===== src/rtl/axi_lite_mm_master.sv =====
// AXI4-Lite initiator: word-indexed MM read/write commands in,
// AXI4-Lite transactions out; independent read and write engines.
//
// Ports:
//   aclk, areset         clock, async active-high reset
//   i_mm_w* / o_mm_w*    write command (valid/ready), done pulse, bresp
//   i_mm_r* / o_mm_r*    read command (valid/ready), done pulse, data, rresp
//   o_axi_aw*/w*/b*      AXI write channels (AW, W, B)
//   o_axi_ar*/r*         AXI read channels (AR, R)
module axi_lite_mm_master #(
  parameter int ADDR_WIDTH = 64,
  parameter int DATA_WIDTH = 64,
  parameter int STRB_WIDTH = DATA_WIDTH / 8,
  parameter int ALIGN      = $clog2(STRB_WIDTH)
) (
  input  logic                        aclk,
  input  logic                        areset,
  input  logic                        i_mm_wvalid,
  output logic                        o_mm_wready,
  input  logic [ADDR_WIDTH-ALIGN-1:0] i_mm_waddr,
  input  logic [DATA_WIDTH-1:0]       i_mm_wdata,
  input  logic [STRB_WIDTH-1:0]       i_mm_wstrb,
  input  logic [2:0]                  i_mm_wprot,
  output logic                        o_mm_wdone,
  output logic [1:0]                  o_mm_wresp,
  input  logic                        i_mm_rvalid,
  output logic                        o_mm_rready,
  input  logic [ADDR_WIDTH-ALIGN-1:0] i_mm_raddr,
  input  logic [2:0]                  i_mm_rprot,
  output logic                        o_mm_rdone,
  output logic [DATA_WIDTH-1:0]       o_mm_rdata,
  output logic [1:0]                  o_mm_rresp,
  output logic                        o_axi_awvalid,
  input  logic                        i_axi_awready,
  output logic [ADDR_WIDTH-1:0]       o_axi_awaddr,
  output logic [2:0]                  o_axi_awprot,
  output logic                        o_axi_wvalid,
  input  logic                        i_axi_wready,
  output logic [DATA_WIDTH-1:0]       o_axi_wdata,
  output logic [STRB_WIDTH-1:0]       o_axi_wstrb,
  input  logic                        i_axi_bvalid,
  output logic                        o_axi_bready,
  input  logic [1:0]                  i_axi_bresp,
  output logic                        o_axi_arvalid,
  input  logic                        i_axi_arready,
  output logic [ADDR_WIDTH-1:0]       o_axi_araddr,
  output logic [2:0]                  o_axi_arprot,
  input  logic                        i_axi_rvalid,
  output logic                        o_axi_rready,
  input  logic [DATA_WIDTH-1:0]       i_axi_rdata,
  input  logic [1:0]                  i_axi_rresp
);

  typedef enum logic [1:0] {W_IDLE, W_REQ, W_RESP} w_state_t;
  typedef enum logic [1:0] {R_IDLE, R_ADDR, R_DATA} r_state_t;

  w_state_t w_state, w_state_n;
  r_state_t r_state, r_state_n;

  logic                  aw_done, aw_done_n;
  logic                  w_done, w_done_n;
  logic                  mm_wready_n, awvalid_n, wvalid_n, bready_n;
  logic [ADDR_WIDTH-1:0] awaddr_n;
  logic [2:0]            awprot_n;
  logic [DATA_WIDTH-1:0] wdata_n;
  logic [STRB_WIDTH-1:0] wstrb_n;
  logic                  wdone_n;
  logic [1:0]            wresp_n;

  logic                  mm_rready_n, arvalid_n, rready_n;
  logic [ADDR_WIDTH-1:0] araddr_n;
  logic [2:0]            arprot_n;
  logic                  rdone_n;
  logic [DATA_WIDTH-1:0] rdata_n;
  logic [1:0]            rresp_n;

  logic aw_hs, w_hs;

  assign aw_hs = o_axi_awvalid & i_axi_awready;
  assign w_hs  = o_axi_wvalid & i_axi_wready;

  // Write engine
  always_comb begin
    w_state_n   = w_state;
    aw_done_n   = aw_done;
    w_done_n    = w_done;
    mm_wready_n = o_mm_wready;
    awvalid_n   = o_axi_awvalid;
    wvalid_n    = o_axi_wvalid;
    bready_n    = o_axi_bready;
    awaddr_n    = o_axi_awaddr;
    awprot_n    = o_axi_awprot;
    wdata_n     = o_axi_wdata;
    wstrb_n     = o_axi_wstrb;
    wresp_n     = o_mm_wresp;
    wdone_n     = 1'b0;
    unique case (w_state)
      W_IDLE: begin
        mm_wready_n = 1'b1;
        if (o_mm_wready && i_mm_wvalid) begin
          mm_wready_n = 1'b0;
          awvalid_n   = 1'b1;
          wvalid_n    = 1'b1;
          aw_done_n   = 1'b0;
          w_done_n    = 1'b0;
          awaddr_n    = ADDR_WIDTH'(i_mm_waddr) << ALIGN;
          awprot_n    = i_mm_wprot;
          wdata_n     = i_mm_wdata;
          wstrb_n     = i_mm_wstrb;
          w_state_n   = W_REQ;
        end
      end
      W_REQ: begin
        if (aw_hs) begin
          awvalid_n = 1'b0;
          aw_done_n = 1'b1;
        end
        if (w_hs) begin
          wvalid_n = 1'b0;
          w_done_n = 1'b1;
        end
        // both channels may finish on the same edge
        if ((aw_done || aw_hs) && (w_done || w_hs)) begin
          bready_n  = 1'b1;
          w_state_n = W_RESP;
        end
      end
      W_RESP: begin
        if (i_axi_bvalid && o_axi_bready) begin
          bready_n    = 1'b0;
          wresp_n     = i_axi_bresp;
          wdone_n     = 1'b1;
          mm_wready_n = 1'b1;
          w_state_n   = W_IDLE;
        end
      end
      default: w_state_n = W_IDLE;
    endcase
  end

  // Read engine
  always_comb begin
    r_state_n   = r_state;
    mm_rready_n = o_mm_rready;
    arvalid_n   = o_axi_arvalid;
    rready_n    = o_axi_rready;
    araddr_n    = o_axi_araddr;
    arprot_n    = o_axi_arprot;
    rdata_n     = o_mm_rdata;
    rresp_n     = o_mm_rresp;
    rdone_n     = 1'b0;
    unique case (r_state)
      R_IDLE: begin
        mm_rready_n = 1'b1;
        if (o_mm_rready && i_mm_rvalid) begin
          mm_rready_n = 1'b0;
          arvalid_n   = 1'b1;
          araddr_n    = ADDR_WIDTH'(i_mm_raddr) << ALIGN;
          arprot_n    = i_mm_rprot;
          r_state_n   = R_ADDR;
        end
      end
      R_ADDR: begin
        if (i_axi_arready) begin
          arvalid_n = 1'b0;
          rready_n  = 1'b1;
          r_state_n = R_DATA;
        end
      end
      R_DATA: begin
        if (i_axi_rvalid) begin
          rready_n    = 1'b0;
          rdata_n     = i_axi_rdata;
          rresp_n     = i_axi_rresp;
          rdone_n     = 1'b1;
          mm_rready_n = 1'b1;
          r_state_n   = R_IDLE;
        end
      end
      default: r_state_n = R_IDLE;
    endcase
  end

  always_ff @(posedge aclk or posedge areset) begin
    if (areset) begin
      w_state       <= W_IDLE;
      aw_done       <= 1'b0;
      w_done        <= 1'b0;
      o_mm_wready   <= 1'b0;
      o_axi_awvalid <= 1'b0;
      o_axi_wvalid  <= 1'b0;
      o_axi_bready  <= 1'b0;
      o_axi_awaddr  <= '0;
      o_axi_awprot  <= '0;
      o_axi_wdata   <= '0;
      o_axi_wstrb   <= '0;
      o_mm_wresp    <= '0;
      o_mm_wdone    <= 1'b0;
      r_state       <= R_IDLE;
      o_mm_rready   <= 1'b0;
      o_axi_arvalid <= 1'b0;
      o_axi_rready  <= 1'b0;
      o_axi_araddr  <= '0;
      o_axi_arprot  <= '0;
      o_mm_rdata    <= '0;
      o_mm_rresp    <= '0;
      o_mm_rdone    <= 1'b0;
    end else begin
      w_state       <= w_state_n;
      aw_done       <= aw_done_n;
      w_done        <= w_done_n;
      o_mm_wready   <= mm_wready_n;
      o_axi_awvalid <= awvalid_n;
      o_axi_wvalid  <= wvalid_n;
      o_axi_bready  <= bready_n;
      o_axi_awaddr  <= awaddr_n;
      o_axi_awprot  <= awprot_n;
      o_axi_wdata   <= wdata_n;
      o_axi_wstrb   <= wstrb_n;
      o_mm_wresp    <= wresp_n;
      o_mm_wdone    <= wdone_n;
      r_state       <= r_state_n;
      o_mm_rready   <= mm_rready_n;
      o_axi_arvalid <= arvalid_n;
      o_axi_rready  <= rready_n;
      o_axi_araddr  <= araddr_n;
      o_axi_arprot  <= arprot_n;
      o_mm_rdata    <= rdata_n;
      o_mm_rresp    <= rresp_n;
      o_mm_rdone    <= rdone_n;
    end
  end

endmodule


===== config.mk =====
export PLATFORM = asap7
export DESIGN_NAME = axi_lite_mm_master
export DESIGN_NICKNAME = d
export VERILOG_FILES = /design/src/rtl/axi_lite_mm_master.sv
export SDC_FILE = /design/constraint.sdc
export NUM_CORES = 1
export LEC_CHECK = 0
export ABC_CLOCK_PERIOD_IN_PS = 700
export CAP_MARGIN = 25
export CORE_MARGIN = 1.2
export CORE_UTILIZATION = 57
export CORNER = BC
export DETAILED_ROUTE_END_ITERATION = 16
export DONT_BUFFER_PORTS = 1
export GPL_ROUTABILITY_DRIVEN = 0
export PLACE_DENSITY = 0.78
export SKIP_CTS_REPAIR_TIMING = 1
export SYNTH_ARGS = -nofsm -noshare
export SYNTH_HDL_FRONTEND = slang
export SYNTH_SLANG_ARGS = --single-unit

===== constraint.sdc =====
# times in ps, capacitances in fF
create_clock -name aclk -period 700 [get_ports aclk]
set_input_delay 140 -clock aclk [delete_from_list [all_inputs] [get_ports aclk]]
set_output_delay 140 -clock aclk [all_outputs]
set_load 2 [all_outputs]

Word level (Yosys, flattened, before mapping):

Index checks and enable logic that the tools add are counted.

* register bits: 283
* input port bits: 277
* output and inout port bits: 283
* word-level logic and storage cells: 100

* eq/ne operators: 12
* muxes and demuxes: 37
* bitwise operators: 2
* reductions and logical operators: 27

Operators by type and width (count)
* $reduce_and 3->1: 7
* $mux 1: 20
* $pmux 1 s2: 9
* $ne 2x2->1 const B: 8
* $mux 2: 6
* $pmux 2 s3: 2
* $reduce_and 2->1: 6
* $reduce_bool 2->1: 6
* $eq 2x1->1 const B: 2
* $eq 2x2->1 const B: 2
* $logic_and 1x1->1: 4
* $logic_not 2->1: 2
* $and 1x1->1: 2
* $logic_or 1x1->1: 2

Logic depth before layout (Yosys ltp):

Gate-level depths: netlist of run 1.

* word-level depth: 5
* mapped depth: 7

Worst setup path after synthesis of run 1:

Ideal clock, no wire load.

* path type: input -> register
* start point: input port i_mm_rvalid
* end point: register o_axi_araddr[5]
* arrival time: 241.5 ps
* required time: 685.4 ps
* slack: 443.8 ps
* cell stages on the path: 6
* cells stage by stage: INVx1 -> OR4x1 -> BUFx4f -> BUFx6f -> NAND2x1 -> OA21x2

* longest elaborated chain between the ends: 2

Ends and longest elaborated chain
* from (decl): RTL line 26 `input logic i_mm_rvalid,`
* $logic_and 1x1->1: RTL line 155 `if (o_mm_rready && i_mm_rvalid) begin`
* $reduce_and 2->1 (no source line)
* to (signal assigned): RTL line 226 `o_axi_araddr <= araddr_n;`
* to (decl): RTL line 46 `output logic [ADDR_WIDTH-1:0] o_axi_araddr,`

Every way passes these cells.
A chain may end at the register's enable or synchronous reset.

Final worst setup path of run 1:

* start point: input port i_axi_rvalid
* end point: register o_mm_rdata[16]

* longest elaborated chain between the ends: 1

Ends and longest elaborated chain
* from (decl): RTL line 48 `input logic i_axi_rvalid,`
* $reduce_and 2->1 (no source line)
* to (signal assigned): RTL line 228 `o_mm_rdata <= rdata_n;`
* to (decl): RTL line 31 `output logic [DATA_WIDTH-1:0] o_mm_rdata,`

Every way passes these cells.

==> metrics.yaml, run 1 <==
skew_ps: 4.17
hold_end: "w_done"
wirelength_microns: 4130
worst_pin_slew_ps: 302
r2r_slack_ps: 388
cp_max_fo: 68
drtIter0Drc: 385
hold_depth: 1
worstHoldPathType: "register to register"
ys_seq_area_share_pct: 59.6
syn_avg_cell_area_sq_um: 0.149
grt_pass1_wl_microns: 6050
switching_share_pct: 34.3
layout_commonest_cell: "INVx1"
power_density_nw_per_um2: 14500
die_w_microns: 20.2
drv_slew: 0
p_int_mw: 1.90
peakVddDrop_mv: 2.99
dieArea_sq_um: 407
worst_ep_arrival_time_ps: 379
grt_use_total_pct: 11.8
grt_overflow: 0
worstSetupStartpointType: "primary input"
slowest_stage: "INVx2"
first_pass_iters: 4
mostFrequentLayoutCells: "INVx1, DFFASRHQNx1, TIEHIx1"
syn_inst: 1209
clk_path_buf_depth: 3
cts_tree: "built"
path_cells: "INVx1, OR3x1, BUFx3, INVx2, OA21x2"
dpl-instance-area_sq_um: 192
fin_setup_tns_ps: 0
r2r-start: "r_state[0]"
min_period_over_period_pct: 46.7
required_ps: 752
yosysWarnings: 1
port_buffers: 0
wire_per_inst_microns: 2.55
first_global_vias: 10275
clockRootBuffer: "BUFx4"
ant_nets: 0
design_area_sq_um: 200
path_class: "primary input to register"
rsz0062_at_grt: "no"
cts_buffers: 34
clk_pin_slew_ps: 12
regToRegEndpoint: "o_mm_rdata[16]"
pwr-share-seq_pct: 42.4
power_switching_mw: 0.989
area_growth_pct: 10.9
worstSetupEndpointType: "register"
initial_utilization_pct: 57.9
netlist_area_sq_um: 180
setup_viol: 0
dp_hpwl_microns: 3140
reg2reg_depth: 5
cts_max_level: 2
max_freq_ghz: 3.06
grt_start_max_net_pins: 143
fp-row-count: 65
combPwrFrac_pct: 41.0
drive_gt1_share_pct: 36.8
vias_per_cell: 6.96
cp_slowest_stage_delay_ps: 103
clock_latency_ps: 68
power.leakage_nw: 95.7
fp.dieH_microns: 20.2
maxCapViolations: 0
dr_total_vias: 11284
hold_viol: 0
core_sq_um: 311
finalNetCount: 1752
antenna_cells: 0
clock-sinks: 283
yosysUniqueCellTypes: 23
route.detailed.drc: 0
clkPwrFrac_pct: 16.6
io_pins: 560
hold_path_startpoint: "o_axi_wvalid"
synth_seq_cells: 283
period_minus_slack_ps: 327
relSlewSlack_pct: 5.53
status: "finished clean"
registers in the layout, indices dropped and copies added (netlist names):
signal,flops
o_axi_awprot,3
o_axi_wdata,64
o_mm_rready,1
o_axi_arvalid,1
o_axi_wvalid,1
o_axi_awvalid,1
o_mm_wdone,1
r_state,2
o_axi_bready,1
o_mm_rresp,2
o_axi_rready,1
o_mm_rdata,64
aw_done,1
o_mm_rdone,1
o_mm_wresp,2
w_done,1
o_axi_wstrb,8
o_axi_arprot,3
o_axi_araddr,61
o_mm_wready,1
o_axi_awaddr,61
w_state,2
worst max-delay path: cells and delay by family:
| kind | cells | cell delay, ps |
|---|---|---|
| buf+inv | 3 | 150 |
| compound gates | 1 | 34 |
| simple gates | 1 | 21 |
per-stage QoR:
stage          power, mW  instances  hold slack [ps]  setup slack (ps)  util, %
2_1_floorplan       2.33       1496             37.0              20.1        -
3_3_place_gp        2.40       1568             38.4               320     61.6
3_5_place_dp        2.42       1569             38.6               323     61.7
4_1_cts             2.89       1622             39.2               393     64.2
5_1_grt             2.98       1622             40.6               370     64.2
6_report            2.89       1622             39.1               373     64.2
how the worst max path moves through the flow:
stage                                   to  slack [ps]         start  cells past startpoint
final                       o_mm_rdata[16]         373  i_axi_rvalid                      5
after global routing        o_mm_rdata[16]         370  i_axi_rvalid                      5
after CTS                   o_mm_rdata[63]         393  i_axi_rvalid                      5
after detailed placement    o_mm_rdata[15]         323  i_axi_rvalid                      5
after global placement    o_axi_araddr[17]         320   i_mm_rvalid                      5
after floorplan                    aw_done          20        areset                      1
synth_stat cells (all sizes together):
library cell / count / area (sq um)
OR2: 206 / 18.0
OA21: 272 / 27.8
NAND2: 65 / 5.69
DFFASRHQN: 283 / 107
TIEHI: 1 / 0.0437
OR4: 2 / 0.204
AND4: 1 / 0.102
INV: 291 / 12.8
AND2: 1 / 0.0875
NOR2: 2 / 0.175
AO32: 1 / 0.117
TIELO: 1 / 0.0437
AND3: 3 / 0.262
BUF: 65 / 5.89
OR3: 4 / 0.350
OAI22: 2 / 0.292
OA211: 2 / 0.233
OAI21: 1 / 0.117
AO21: 6 / 0.525
power by group through the flow:
stage                     clock network, mW  registers [mW]  logic [mW]
final                                 0.479            1.22        1.18
after detailed placement                  0            1.24        1.18
after floorplan                           0            1.24        1.09
after global routing                  0.502            1.24        1.24
after CTS                             0.481            1.22        1.18
after global placement                    0            1.23        1.17
area by class of cell:
| class | count | area, sq um |
|---|---|---|
| Fill cell | 1526 | 111 |
| Sequential cell | 283 | 107 |
| Multi-Input combinational cell | 568 | 54.0 |
| Inverter | 291 | 12.8 |
| Tie cell | 289 | 12.6 |
| Clock buffer | 52 | 7.67 |
| Tap cell | 130 | 3.79 |
| Timing Repair Buffer | 8 | 1.17 |
| Clock inverter | 1 | 0.321 |
layer usage:
layer,part of all wire [%],track usage [%],wire [microns]
M7,0,0,0
M3,38,18.8,1580
M5,12,7.51,480
M2,28,23.6,1150
M4,22,10.2,916
M6,0,0,0
cells by family after synthesis:
| family | Yosys count | share of synthesized area (%) |
|---|---|---|
| AND/OR/NAND/NOR | 284 | 13.8 |
| other | 2 | 0.0486 |
| AO/OA/AOI/OAI | 284 | 16.1 |
| flip-flops | 283 | 59.6 |
| buffers and inverters | 356 | 10.4 |
Power figures use the tool's default switching activity.
==> run 2, diff against run 1 <==
--- a/config.mk
+++ b/config.mk
@@ -5,7 +5,8 @@
 export SDC_FILE = /design/constraint.sdc
 export NUM_CORES = 1
 export LEC_CHECK = 0
-export ABC_CLOCK_PERIOD_IN_PS = 700
+export ABC_AREA = 1
+export ABC_CLOCK_PERIOD_IN_PS = 290
 export CAP_MARGIN = 25
 export CORE_MARGIN = 1.2
 export CORE_UTILIZATION = 57
==> constraint.sdc (replaced) <==
# times in ps, capacitances in fF
create_clock -name aclk -period 290 [get_ports aclk]
set_input_delay 58 -clock aclk [delete_from_list [all_inputs] [get_ports aclk]]
set_output_delay 58 -clock aclk [all_outputs]
set_load 2 [all_outputs]
==> run 2 against run 1 <==
  * The run now ends with hold timing unresolved
  * Die area is 14% higher
  * First-iteration DRC count is 3.1% higher
  * Clock skew is 2.5 ps higher
  * Area after synthesis is 16% higher
  * Clock power grew to 2.5 times the previous value
  * Global-route usage is 0.075 points higher
  * Non-clock buffer count is 410 higher
  * Flip-flop and latch count stayed put
  * Cell area is 29% higher
  * Register-to-register slack worse by 360 ps
  * Largest cell class unchanged
==> metrics.yaml, run 2 <==
status: "finished, violations left"
violations: "hold timing"
m4_usage_pct: 8.61  # -1.6 points
cp_slowest_stage_delay_ps: 52  # -51 ps
worstSetupEndpointType: "register"
finalNetCount: 2446  # +40%
first_global_vias: 11975  # +17%
reg_top3: "o_axi_wdata: 64 flops, o_mm_rdata: 64 flops"
holdWs_ps: -22.0  # -61.1 ps
wire_per_inst_microns: 2.31  # -9.1%
path_class: "register to register"
post-route-util_pct: 71.5  # +7.3 points
worst_ep_arrival_time_ps: 326  # -53 ps
synth_seq_cells: 283  # unchanged
worstSetupStartpointType: "register"
route.detailed.drc: 0  # unchanged
power_density_nw_per_um2: 30700  # +110%
area_growth_pct: 23.4
drive_gt1_share_pct: 22.1  # -15 points
p_int_mw: 4.49  # +140%
vias_per_cell: 6.57  # -5.6%
clk_path_buf_depth: 3  # unchanged
layout_commonest_cell: "NOR2x1"
dp_hpwl_microns: 3670  # +17%
dpl-instance-area_sq_um: 222  # +16%
cp_max_fo: 25  # -63%
ant_nets: 0  # unchanged
synth_area_leaders: "DFFASRHQNx1, NOR2x1, AOI21x1"
period_minus_slack_ps: 264
antenna_cells: 0  # unchanged
initial_utilization_pct: 58.0  # +0.076 points
startpoint: "o_mm_wready"
skew_ps: 6.71  # +2.55 ps
combPwrFrac_pct: 49.7  # +8.7 points
cpLargestDelayFamily: "simple AND/OR/NAND/NOR gates"
worst_pin_slew_ps: 215  # -87.2 ps
first_pass_iters: 3  # -1
wirelength_microns: 5390  # +31%
design_area_sq_um: 258  # +29%
fin_total_pwr_mw: 7.93  # +170%
r2r_slack_ps: 26  # -362 ps
maxCapViolations: 0  # unchanged
yosys.area.top_type: "DFFASRHQNx1"
io_pins: 560  # unchanged
grt_overflow: 0  # unchanged
endpoint: "o_axi_wdata[63]"
drtIter0Drc: 397  # +3.1%
yosysUniqueCellTypes: 21  # -8.7%
min_period_over_period_pct: 91.1
netlist_area_sq_um: 209  # +16%
dieArea_sq_um: 465  # +14%
slowest_stage: "DFFASRHQNx1"
clockRootBuffer: "BUFx4"
grt_pass1_wl_microns: 6950  # +15%
synthTopCellsByCount: "NOR2x1, INVx1, DFFASRHQNx1"
synth_top_flop_cell: "DFFASRHQNx1"
power_switching_mw: 3.44  # +250%
crit_buf_inv: 3  # unchanged
grt_use_m2_pct: 23.4  # -0.10 points
relSlewSlack_pct: 32.8  # +27 points
mostFrequentLayoutCells: "NOR2x1, BUFx2, INVx1"
power.leakage_nw: 118  # +24%
clock-sinks: 283  # unchanged
fin_setup_tns_ps: 0  # unchanged
dr_total_vias: 15305  # +36%
clkPwrFrac_pct: 15.1  # -1.5 points
grt_start_max_net_pins: 82  # -43%
reg2reg_depth: 7  # +2
synthArstFlopShare_pct: 100  # unchanged
max_freq_ghz: 3.78
syn_inst: 1518  # +26%
use_m3_pct: 20.8  # +1.9 points
rsz0062_at_grt: "no"
setup_viol: 0  # unchanged
switching_share_pct: 43.4  # +9.2 points
regToRegEndpoint: "o_axi_wdata[63]"
worst-path-stages: 7  # +2
grt_use_total_pct: 11.9  # +0.075 points
required_ps: 352  # -400 ps
hold_viol: 144  # +144
cts_tree: "built"
path_cells: "NOR2x2, NAND2x2, BUFx3, NOR2x1, BUFx2, NOR2x1, BUFx2"
peakVddDrop_mv: 11.7  # +290%
busiest_layer: "M2"
clock_latency_ps: 77  # +9 ps
pwr-share-seq_pct: 35.3  # -7.1 points
cts_buffers: 31  # -8.8%
yosysMostFrequentCell: "NOR2x1"
r2r-start: "o_mm_wready"
fp-row-count: 70  # +7.7%
yosysWarnings: 1  # unchanged
fp.dieH_microns: 21.6  # +6.9%
cts_max_level: 1  # -1
core_sq_um: 361  # +16%
ys_seq_area_share_pct: 51.2  # -8.4 points
worstHoldPathType: "primary input to asynchronous set/reset pin"
synth_top_area_share_pct: 51.2  # -8.4 points
die_w_microns: 21.6  # +6.9%
port_buffers: 0  # unchanged
syn_avg_cell_area_sq_um: 0.138  # -7.3%
drv_slew: 0  # unchanged
clk_pin_slew_ps: 12  # about the same
==> run 2: area by class of cell <==
class,instances,area [sq um]
tap,140,4.08
tie,289,12.6
fill,1563,103
clock inverter,1,0.0729
multi-input combinational,853,81.5
timing repair buffer,418,32.1
sequential,283,107
clock buffer,54,7.98
inverter,293,12.9
==> run 2: cells by family (layout without fill, tap and decap cells) <==
group	after synthesis	after routing	synth area share, %
simple gates	632	632	26.6
buf+inv	380	766	9.93
flops	283	283	51.2
compound gates	221	221	12.3
other cells	2	289	0.0418
==> run 2: per-layer routing <==
layer  wire (microns)  part of all wire (%)
M2               1440                    27
M4                993                    18
M6                  1                 0.019
M3               2490                    46
M5                469                   8.7
M7                  0                     0
==> run 2: metrics by stage <==
step	hold WS (ps)	setup WS, ps	std cells
floorplan	37.2	58.3	1805
global placement	38.4	57.2	1887
detailed placement	39.1	53.8	1887
CTS	-29.6	58.5	1942
global route	-24.5	13.1	2331
finish	-22.0	25.7	2331
==> run 2: power groups by stage <==
| stage | Sequential (mW) | Combinational (mW) | Clock [mW] |
|---|---|---|---|
| after floorplan | 2.81 | 3.19 | 0 |
| after global placement | 2.82 | 3.43 | 0 |
| after detailed placement | 2.82 | 3.47 | 0 |
| after CTS | 2.79 | 3.48 | 1.20 |
| after global routing | 2.82 | 4.12 | 1.25 |
| final | 2.80 | 3.94 | 1.20 |
==> run 2: worst min path at each step <==
| stage | startpoint | endpoint | cells after the start | slack, ps |
|---|---|---|---|---|
| after floorplan | o_axi_arvalid | o_axi_arvalid | 1 | 37 |
| after global placement | o_axi_arvalid | o_axi_arvalid | 1 | 38 |
| after detailed placement | o_axi_arvalid | o_axi_arvalid | 1 | 39 |
| after CTS | i_axi_arready | r_state[0] | 1 | -30 |
| after global routing | i_mm_wdata[24] | o_axi_wdata[24] | 2 | -24 |
| final | areset | o_axi_arprot[2] | 1 | -22 |
==> run 2: worst reg2reg max path: cells and delay by family (launching register included) <==
kind / cells / stage delay, ps
flops: 1 / 52
simple gates: 4 / 118
buf+inv: 3 / 80
